### config.mk
export PLATFORM = asap7
export DESIGN_NAME = dpram_fifo
export DESIGN_NICKNAME = d
export VERILOG_FILES = /design/src/rtl/dpram_fifo.sv
export SDC_FILE = /design/constraint.sdc
export NUM_CORES = 1
export LEC_CHECK = 0
export BUFFER_PORTS_ARGS = -buffer_cell BUFx3_ASAP7_75t_R
export CELL_PAD_IN_SITES_DETAIL_PLACEMENT = 0
export CELL_PAD_IN_SITES_GLOBAL_PLACEMENT = 1
export CORE_UTILIZATION = 40
export CORNER = WC
export DETAILED_ROUTE_END_ITERATION = 7
export PLACE_DENSITY_LB_ADDON = 0.3
export RECOVER_POWER = 50
export SLEW_MARGIN = 20
export SYNTH_ARGS = -nofsm -noshare
export SYNTH_HDL_FRONTEND = slang
export SYNTH_SLANG_ARGS = --single-unit
### constraint.sdc
# times in ps, capacitances in fF
create_clock -name clk_i -period 640 [get_ports clk_i]
set_input_delay 64 -clock clk_i [delete_from_list [all_inputs] [get_ports clk_i]]
set_output_delay 64 -clock clk_i [all_outputs]
set_load 1 [all_outputs]
### src/rtl/dpram_fifo.sv
// FIFO controller for an external dual-port RAM: port A writes, port X reads.
// Flags are decoded from registered state only; read address is looked ahead on pop.
module dpram_fifo #(
   parameter int AW = 5,
   parameter int DW = 2
) (
   input  logic          clk_i,
   input  logic          rst_ni,
   input  logic          flush_i,
   input  logic [DW-1:0] wdat_i,
   input  logic          wvld_i,
   output logic          wrdy_o,
   output logic [DW-1:0] rdat_o,
   output logic          rvld_o,
   input  logic          rrdy_i,
   output logic [AW:0]   lvl_o,
   output logic [AW-1:0] mem_adr_o,
   output logic [DW-1:0] mem_dat_o,
   output logic          mem_wre_o,
   output logic [AW-1:0] mem_xadr_o,
   output logic          mem_ena_o,
   input  logic [DW-1:0] mem_xdat_i
);

   localparam logic [AW:0] FULL = {1'b1, {AW{1'b0}}};

   logic [AW-1:0] wptr;
   logic [AW-1:0] rptr;
   logic [AW:0]   cnt;
   logic          push;
   logic          pop;

   assign wrdy_o = (cnt != FULL);
   assign rvld_o = (cnt != '0);
   assign lvl_o  = cnt;

   // No RAM write may leak out while the controller is held in reset.
   assign push = wvld_i & wrdy_o & ~flush_i & rst_ni;
   assign pop  = rvld_o & rrdy_i & ~flush_i;

   assign mem_adr_o  = wptr;
   assign mem_dat_o  = wdat_i;
   assign mem_wre_o  = push;
   assign mem_ena_o  = 1'b1;

   // The RAM registers the read address, so present the post-pop head now.
   assign mem_xadr_o = pop ? rptr + AW'(1) : rptr;
   assign rdat_o     = mem_xdat_i;

   always_ff @(posedge clk_i or negedge rst_ni) begin
      if (!rst_ni) begin
         wptr <= '0;
         rptr <= '0;
         cnt  <= '0;
      end else if (flush_i) begin
         wptr <= '0;
         rptr <= '0;
         cnt  <= '0;
      end else begin
         if (push) wptr <= wptr + AW'(1);
         if (pop)  rptr <= rptr + AW'(1);
         case ({push, pop})
            2'b10:   cnt <= cnt + (AW+1)'(1);
            2'b01:   cnt <= cnt - (AW+1)'(1);
            default: cnt <= cnt;
         endcase
      end
   end

endmodule

==> metrics.txt, run 1 <==
area share of the largest cell type after synthesis=36.6%; FF-to-FF End=lvl_o[4]$_DFFE_PN0P_; Placed Area=20.1 µm²; Longest Clk Path Bufs=2; Reg2Reg Launch Point=lvl_o[3]$_DFFE_PN0P_; max-cap violation count=0; final hold viol count=0; Clock Latency Late Sink=67 ps; M4 Wirelength=33 µm; RSZ-0062 raised after global routing=false; DP Worst Slack=64.1 ps; Row Count=23; total power=0.0791 mW; Synth-to-Final Area Change=23.4%; Starting Density=41.9%; I/O Buffers=23; Netlist cell types=31; Synth Flop Type=DFFASRHQNx1; crit path from=lvl_o[3]$_DFFE_PN0P_; I/O Pins=33; crit start category=flop; critical path data required time=710 ps; diodes inserted=0; asr flop ratio synth=100%; final instance area=20.5 µm²; die height=8.44 µm; initial DRC count=36; synth warn=1; fin. max-slew vios=0; leading cell type in the layout, fill and taps excluded=TIEHIx1; Worst Hold Class=in2async; Leak Pwr=236 nW; Worst Tran Pin Value=161 ps; Die Width=8.44 µm; proportion of layout cells with a drive suffix above 1=38.1%; CTS resizes=0; R2R setup slack=59 ps; DR vias=1252; Switch Pwr=0.0318 mW; final setup vio count=0; DRC=0; Fin Clk Skew=6.70 ps; VDD IR max=1280 µV; Syn Inst Count=122; Synth area leaders=DFFASRHQNx1 37%, AND2x2 6.9%, XNOR2x2 5.8%; antenna viol nets, final=0; largest net degree at the start of global routing=19; status=completed; worst setup path endpoint=lvl_o[4]$_DFFE_PN0P_; setup TNS=0 ps; internal power=0.0471 mW; Net Sw Frac=40.2%; htree depth=1; core footprint=39.6 µm²; CTS Root Cell=BUFx2; Clock power frac=19.9%; logic gate share of total power=53.6%; CTS tree=built; utilization after layout=51.7%; Setup WS post-layout=58.5 ps; layout net count=171; PwrDens=3870 mW/mm²; final hold slack=26.9 ps; CTS Sinks=16; Placed Cells=201; Seq pwr share=26.5%; cell taking the most area after synthesis=DFFASRHQNx1; Seq/Total Area, Yosys=36.6%; fillers=230; Slew HR=49.6%; commonest cells after routing, fill and taps aside=17 x TIEHIx1, 16 x BUFx3, 16 x DFFASRHQNx1; Syn Std Cell Area=16.6 µm²; Finished Layout Cells=206; final global-route overflow total=0; crit path DAT=652 ps; Crit. End Element=flop; wire length of the first global-routing pass=519 µm; drt via density=6.08; Routed WL=324 µm; number of global-route vias before repair=1146; Critical Path Fanout Max=8; WL per Instance=1.57 µm; Synth Register Bits=16; CTS Buf Count=3; clk slew on worst S/H paths=49 ps; Syn Area/Cell=0.136 µm²; M2 Routed Length=116 µm; period utilisation layout=90.9%; routed wl M3=155 µm; GRT Total Usage=5.91%; crit path kind=reg2reg; Min Clock Period, post-route=581 ps; max frequency=1720 MHz; Die ar.=71.2 µm²; 1st-pass router iterations=2; routability cong.=0.475; dpl hpwl=247 µm; reg2reg path depth=8
layer usage:
metal  vias to the layer above  GRT usage [%]  part of all wire [%]
M2                         669           12.9                    36
M7                           -              0                     0
M1                         471              -                     -
M4                          28           2.22                    10
M5                           0           2.77                   5.6
M3                          84           11.2                    48
M6                           0              0                     0
power by group through the flow:
stage          Clock (mW)  Sequential [mW]  Combinational [mW]
4_1_cts            0.0157           0.0209              0.0428
3_3_place_gp            0           0.0214              0.0425
6_report           0.0157           0.0210              0.0424
2_1_floorplan           0           0.0208              0.0339
3_5_place_dp            0           0.0214              0.0425
5_1_grt            0.0166           0.0212              0.0444
cells by family after synthesis:
family | count (synthesis) | share of synthesized area [%]
AOI/OAI and AO/OA | 17 | 12.9
xor gates and xnor gates | 9 | 8.71
adders and majority gates | 1 | 1.23
buffers and inverters | 26 | 9.50
DFF | 16 | 36.6
other | 1 | 0.264
and+or+nand+nor | 52 | 30.8
cell type report:
cell class	count	area (µm²)	share of cell area, %
tap	46	1.34	6.56
clock buffer	4	0.394	1.92
timing repair buffer	28	2.27	11.1
sequential	16	6.07	29.7
multi-input combinational	79	8.89	43.5
inverter	16	0.744	3.64
tie	17	0.744	3.64
worst min path at each step:
stage | depth (start not counted) | from | to
2_1_floorplan | 0 | rst_ni | lvl_o[0]$_DFFE_PN0P_
3_3_place_gp | 1 | rst_ni | mem_adr_o[4]$_DFFE_PN0P_
3_5_place_dp | 1 | rst_ni | mem_adr_o[4]$_DFFE_PN0P_
4_1_cts | 2 | rst_ni | mem_adr_o[0]$_DFFE_PN0P_
5_1_grt | 3 | flush_i | lvl_o[1]$_DFFE_PN0P_
6_report | 2 | rst_ni | lvl_o[5]$_DFFE_PN0P_
state kept, by name, summed over array words and instances (netlist names):
name and count:
mem_adr_o 5, lvl_o 6, rptr 5
what timing repair did:
item / CTS / global route
hold buffers: 1 / 0
endpoints found under the hold margin: 16 / 0
setup buffers: 0 / 0
synthesized netlist by cell type, drive strengths merged (3+ instances only):
cell / instances
AND2: 13
AND3: 8
NAND2: 8
INV: 16
OAI21: 3
DFFASRHQN: 16
AO21: 6
OR4: 4
XNOR2: 6
BUF: 10
AND5: 4
OR5: 4
XOR2: 3
OR3: 6
worst max-delay path, stage by stage, from the launching register on:
cell and delay, ps:
DFFASRHQNx1 129, AND5x2 76, AO211x2 61, AND2x2 45, FAx1 60, INVx1 44
OR5x1 82, AND5x1 41, AO221x1 45
Power figures use the tool's default switching activity.
==> run 2: changes to the inputs <==
CORE_UTILIZATION = 37   (was 40)
clock period = 465 ps   (was 640 ps; I/O delays follow)
==> metrics.txt, run 2 (synthesized netlist as in run 1, its figures left out) <==
slowest stage delay, CP=98 ps (-30 ps); htree depth=1 (unchanged); I/O Buffers=23 (unchanged); leading cell type in the layout, fill and taps excluded=BUFx2; VDD IR max=1280 µV (-0.43%); crit path buf inv count=2 (+1); fin. max-slew vios=0 (unchanged); CP max stage cell=DFFASRHQNx1; final hold slack=14.9 ps (-12.0 ps); crit start category=flop; final global-route overflow total=0 (unchanged); Slew HR=64.8% (+15 points); Routed WL=347 µm (+7.1%); PwrDens=5380 mW/mm² (+39%); Worst Hold Class=in2async; 1st-pass router iterations=2 (unchanged); Starting Density=38.5% (-3.4 points); crit-path cells=AND5x2 > BUFx3 > AOI211x1 > AND2x2 > FAx1 > INVx1 > OR5x1 > NAND2x1 > AO221x1; CP delay by family, top=simple AND/OR/NAND/NOR gates; Crit. End Element=flop; proportion of layout cells with a drive suffix above 1=45.9% (+7.7 points); DR vias=1313 (+4.9%); largest net degree at the start of global routing=18 (-1); crit path DAT=542 ps (-110 ps); Min Clock Period, post-route=504 ps (-77.6 ps); period utilisation layout=108% (+18 points); total power=0.119 mW (+51%); final instance area=22.2 µm² (+8.6%); Row Count=24 (+4.3%); failing checks=negative setup slack; crit path kind=reg2reg; dpl hpwl=282 µm (+14%); Critical Path Fanout Max=3 (-5); max-cap violation count=0 (unchanged); Die ar.=75.6 µm² (+6.2%); Finished Layout Cells=229 (+11%); GRT Total Usage=5.88% (-0.033 points); commonest cells after routing, fill and taps aside=27 x BUFx2, 24 x BUFx3, 17 x TIEHIx1; CTS Sinks=16 (unchanged); max frequency=1980 MHz (+15%); antenna viol nets, final=0 (unchanged); Longest Clk Path Bufs=2 (unchanged); clk slew on worst S/H paths=45 ps (-4 ps); wire length of the first global-routing pass=573 µm (+10%); Synth-to-Final Area Change=34.0%; CTS Buf Count=3 (unchanged); Placed Area=21.3 µm² (+6.2%); routability cong.=0.497 (+4.5%); WL per Instance=1.52 µm (-3.7%); Fin Clk Skew=5.90 ps (-0.799 ps); Die Width=8.69 µm (+3.0%); final hold viol count=0 (unchanged); diodes inserted=0 (unchanged); final setup vio count=7 (+7); drt via density=5.73 (-5.7%); Clock Latency Late Sink=65 ps (-2 ps); Setup WS post-layout=-38.9 ps (-97.4 ps); layout net count=192 (+12%); number of global-route vias before repair=1266 (+10%); CTS tree=built; Post-CTS Hold Buffers=0 (-1); initial DRC count=36 (unchanged); status=complete, but fails checks; Leak Pwr=276 nW (+17%); max reg flops=6 (unchanged); core footprint=43.0 µm² (+8.8%); die height=8.69 µm (+3.0%); DP Worst Slack=-12.0 ps (-76.1 ps); I/O Pins=33 (unchanged); critical path data required time=503 ps (-207 ps); Placed Cells=219 (+9.0%); RSZ-0062 raised after global routing=true; Worst Tran Pin Value=113 ps (-48.4 ps); CTS Root Cell=BUFx2; DRC=0 (unchanged)
-- run 2: changes by cell type in the layout (fill, tap and decap cells not counted) --
cell	previous run	this run
BUFx2	15	27
BUFx3	16	24
BUFx4f	0	1
INVx1	15	14
INVx2	0	1
-- run 2: through the flow --
| stage | TNS, ps | util [%] |
|---|---|---|
| finish | -165 | 51.6 |
| global placement | -5.40 | 49.6 |
| floorplan | -250 | - |
| CTS | -177 | 51.7 |
| global route | -295 | 51.6 |
| detailed placement | -12.0 | 49.6 |
-- run 2: timing repair --
item,in CTS,in global routing
setup buffers,6,1
gates cloned,0,0
pin swaps,9,1
setup endpoints to repair,6,10
resized for setup,4,1
hold endpoints to repair,0,0
-- run 2: worst register-to-register path: stages (launching register included) --
cell and delay, ps:
DFFASRHQNx1 98, AND5x2 66, BUFx3 30, AOI211x1 27, AND2x2 47, FAx1 46, INVx1 31, OR5x1 71
NAND2x1 24, AO221x1 37
-- run 2: final cells by class --
cell class              instances  area [µm²]
clock buffers                   4       0.394
fillers                       247        20.8
inverters                      16       0.758
multi-input cells              79        8.89
flip-flops and latches         16        6.07
well taps                      48        1.40
tie cells                      17       0.744
repair buffers                 49        3.97
-- run 2: metal layers --
metal | GRT usage, % | vias up | wire length (µm)
M5 | 2.94 | 0 | 20
M7 | 0 | - | 0
M3 | 12.0 | 70 | 169
M4 | 1.67 | 24 | 30
M6 | 0 | 0 | 0
M1 | - | 513 | -
M2 | 12.0 | 706 | 126
-- run 2: path summary, 6_finish.rpt --
path | startpoint | to | slack [ps] | cells after the start
setup / recovery | lvl_o[0]$_DFFE_PN0P_ | lvl_o[4]$_DFFE_PN0P_ | -39 | 9
hold / removal | rst_ni | mem_adr_o[4]$_DFFE_PN0P_ | 15 | 2
setup reg to reg | lvl_o[0]$_DFFE_PN0P_ | lvl_o[4]$_DFFE_PN0P_ | -39 | 9
hold reg to reg | mem_adr_o[2]$_DFFE_PN0P_ | mem_adr_o[3]$_DFFE_PN0P_ | 109 | 2
max in group asynchronous | rst_ni | lvl_o[2]$_DFFE_PN0P_ | 413 | 2
min in group clk_i | flush_i | lvl_o[1]$_DFFE_PN0P_ | 21 | 3
-- run 2: where the power goes --
group | switching, mW | internal (mW) | leakage (nW) | total [mW]
Clock | 0.0101 | 0.0108 | 6.13 | 0.0209
Sequential | 0.00299 | 0.0248 | 29.7 | 0.0278
Combinational | 0.0328 | 0.0377 | 240 | 0.0708
Total | 0.0459 | 0.0733 | 276 | 0.119
==> run 3: changes to the inputs <==
CORE_UTILIZATION = 39   (was 37)
CTS_BUF_LIST = BUFx8_ASAP7_75t_R   (was default)
TNS_END_PERCENT = 1   (was default)
==> metrics.txt, run 3 (synthesized netlist as in run 1, its figures left out) <==
status=complete, but fails checks; reg2reg path depth=9 (unchanged); htree depth=1 (unchanged); fin. max-slew vios=0 (unchanged); RSZ-0062 raised after global routing=true; crit path DAT=563 ps (+21 ps); Min Clock Period, post-route=508 ps (+4.52 ps); PwrDens=5990 mW/mm² (+11%); period utilisation layout=109% (+0.97 points); final hold viol count=0 (unchanged); Row Count=23 (-4.2%); Worst Tran Pin Value=129 ps (+15.7 ps); final setup vio count=8 (+1); number of global-route vias before repair=1295 (+2.3%); leading cell type in the layout, fill and taps excluded=BUFx3; Fin Clk Skew=2.01 ps (-3.89 ps); max frequency=1970 MHz (-0.89%); internal power=0.0852 mW (+16%); antenna viol nets, final=0 (unchanged); grt M4 use=2.26% (+0.59 points); M3 Usage GRT=12.8% (+0.76 points); wire length of the first global-routing pass=579 µm (+1.0%); crit start category=flop; final global-route overflow total=0 (unchanged); Placed Cells=214 (-2.3%); drt via density=5.97 (+4.2%); Worst Hold Class=in2async; core footprint=40.2 µm² (-6.5%); Finished Layout Cells=221 (-3.5%); gr busiest metal=M2; max-cap violation count=0 (unchanged); Die Width=8.52 µm (-2.0%); Die ar.=72.6 µm² (-4.0%); Clock Latency Late Sink=62 ps (-3 ps); largest net degree at the start of global routing=18 (unchanged); Switch Pwr=0.0465 mW (+1.4%); commonest cells after routing, fill and taps aside=23 x BUFx3, 19 x BUFx2, 17 x TIEHIx1; clk slew on worst S/H paths=20 ps (-25 ps); Setup WS post-layout=-43.4 ps (-4.52 ps); GRT Total Usage=6.44% (+0.56 points); Starting Density=41.2% (+2.7 points); Longest Clk Path Bufs=2 (unchanged); logic gate share of total power=53.3% (-5.9 points); CTS tree=built; R2R setup slack=-43 ps (-5 ps); diodes inserted=0 (unchanged); routability cong.=0.477 (-4.0%); critical path data required time=520 ps (+17 ps); Placed Area=21.1 µm² (-1.4%); layout net count=186 (-3.1%); final instance area=22.0 µm² (-0.85%); CTS Buf Count=3 (unchanged); proportion of layout cells with a drive suffix above 1=44.0% (-1.9 points); WL per Instance=1.58 µm (+4.5%); CTS Sinks=16 (unchanged); CTS Root Cell=BUFx8; Reg2Reg Launch Point=lvl_o[3]$_DFFE_PN0P_; Crit. End Element=flop; Seq pwr share=21.2% (-2.1 points); crit path kind=reg2reg; initial DRC count=22 (-39%); die height=8.52 µm (-2.0%); max reg flops=6 (unchanged); I/O Pins=33 (unchanged); Leak Pwr=273 nW (-1.1%); dpl hpwl=274 µm (-2.6%); Routed WL=350 µm (+0.86%); Synth-to-Final Area Change=32.9%; failing checks=negative setup slack; total power=0.132 mW (+10%); Slew HR=59.8% (-4.9 points); Clock power frac=25.5% (+8.0 points); M2 track demand over resource=13.9% (+1.9 points); VDD IR max=1940 µV (+52%); 1st-pass router iterations=4 (+2); Critical Path Fanout Max=3 (unchanged); utilization after layout=54.7% (+3.1 points); DR vias=1320 (+0.53%); FF-to-FF End=lvl_o[4]$_DFFE_PN0P_; Post-CTS Hold Buffers=0 (unchanged); Net Sw Frac=35.2% (-3.2 points); DRC=0 (unchanged); final hold slack=25.7 ps (+10.8 ps); I/O Buffers=23 (unchanged)
==> run 3: worst max-delay path by stage <==
stage	from	end	slack, ps
5_1_grt	lvl_o[3]$_DFFE_PN0P_	lvl_o[4]$_DFFE_PN0P_	-55
3_5_place_dp	lvl_o[0]$_DFFE_PN0P_	lvl_o[4]$_DFFE_PN0P_	-17
6_report	lvl_o[3]$_DFFE_PN0P_	lvl_o[4]$_DFFE_PN0P_	-43
4_1_cts	lvl_o[3]$_DFFE_PN0P_	lvl_o[4]$_DFFE_PN0P_	-41
2_1_floorplan	lvl_o[0]$_DFFE_PN0P_	lvl_o[4]$_DFFE_PN0P_	-119
3_3_place_gp	lvl_o[0]$_DFFE_PN0P_	lvl_o[4]$_DFFE_PN0P_	-11
==> run 3: critical path, cell delays in order, from the launching register on <==
cell,delay (ps)
DFFASRHQNx1,98
AND5x2,60
BUFx2,31
AO211x2,39
AND2x2,38
FAx1,49
INVx1,31
OR5x1,71
AND5x1,38
AO221x1,45
==> run 3: final cells by class <==
class / instances / area, µm²
inverter: 16 / 0.773
tap: 46 / 1.34
timing repair buffer: 43 / 3.51
multi-input combinational: 79 / 8.89
fill: 222 / 18.2
sequential: 16 / 6.07
tie: 17 / 0.744
clock buffer: 4 / 0.700
==> run 3: what timing repair did <==
item                                    4_1_cts  5_1_grt
gates cloned                                  0        0
resized for setup                             3        2
setup buffers                                 3        0
pin swaps                                     5        1
endpoints found under the setup margin        6       11
==> run 3: metrics by stage <==
step	worst slack, ps	TNS [ps]
after floorplan	-119	-250
after global placement	-10.7	-10.7
after detailed placement	-16.9	-18.8
after CTS	-41.0	-184
after global routing	-55.1	-281
final	-43.4	-170
==> run 3: power groups by stage <==
stage | Combinational, mW | Sequential (mW) | Clock (mW)
6_report | 0.0704 | 0.0280 | 0.0336
5_1_grt | 0.0734 | 0.0283 | 0.0347
4_1_cts | 0.0707 | 0.0281 | 0.0340
3_5_place_dp | 0.0648 | 0.0285 | 0
3_3_place_gp | 0.0645 | 0.0284 | 0
2_1_floorplan | 0.0467 | 0.0286 | 0
==> run 3: per-layer routing <==
metal  vias to the layer above  routed length [µm]
M3                          91                 172
M2                         704                 124
M5                           0                  17
M7                           -                   0
M1                         501                   -
M6                           0                   0
M4                          24                  36
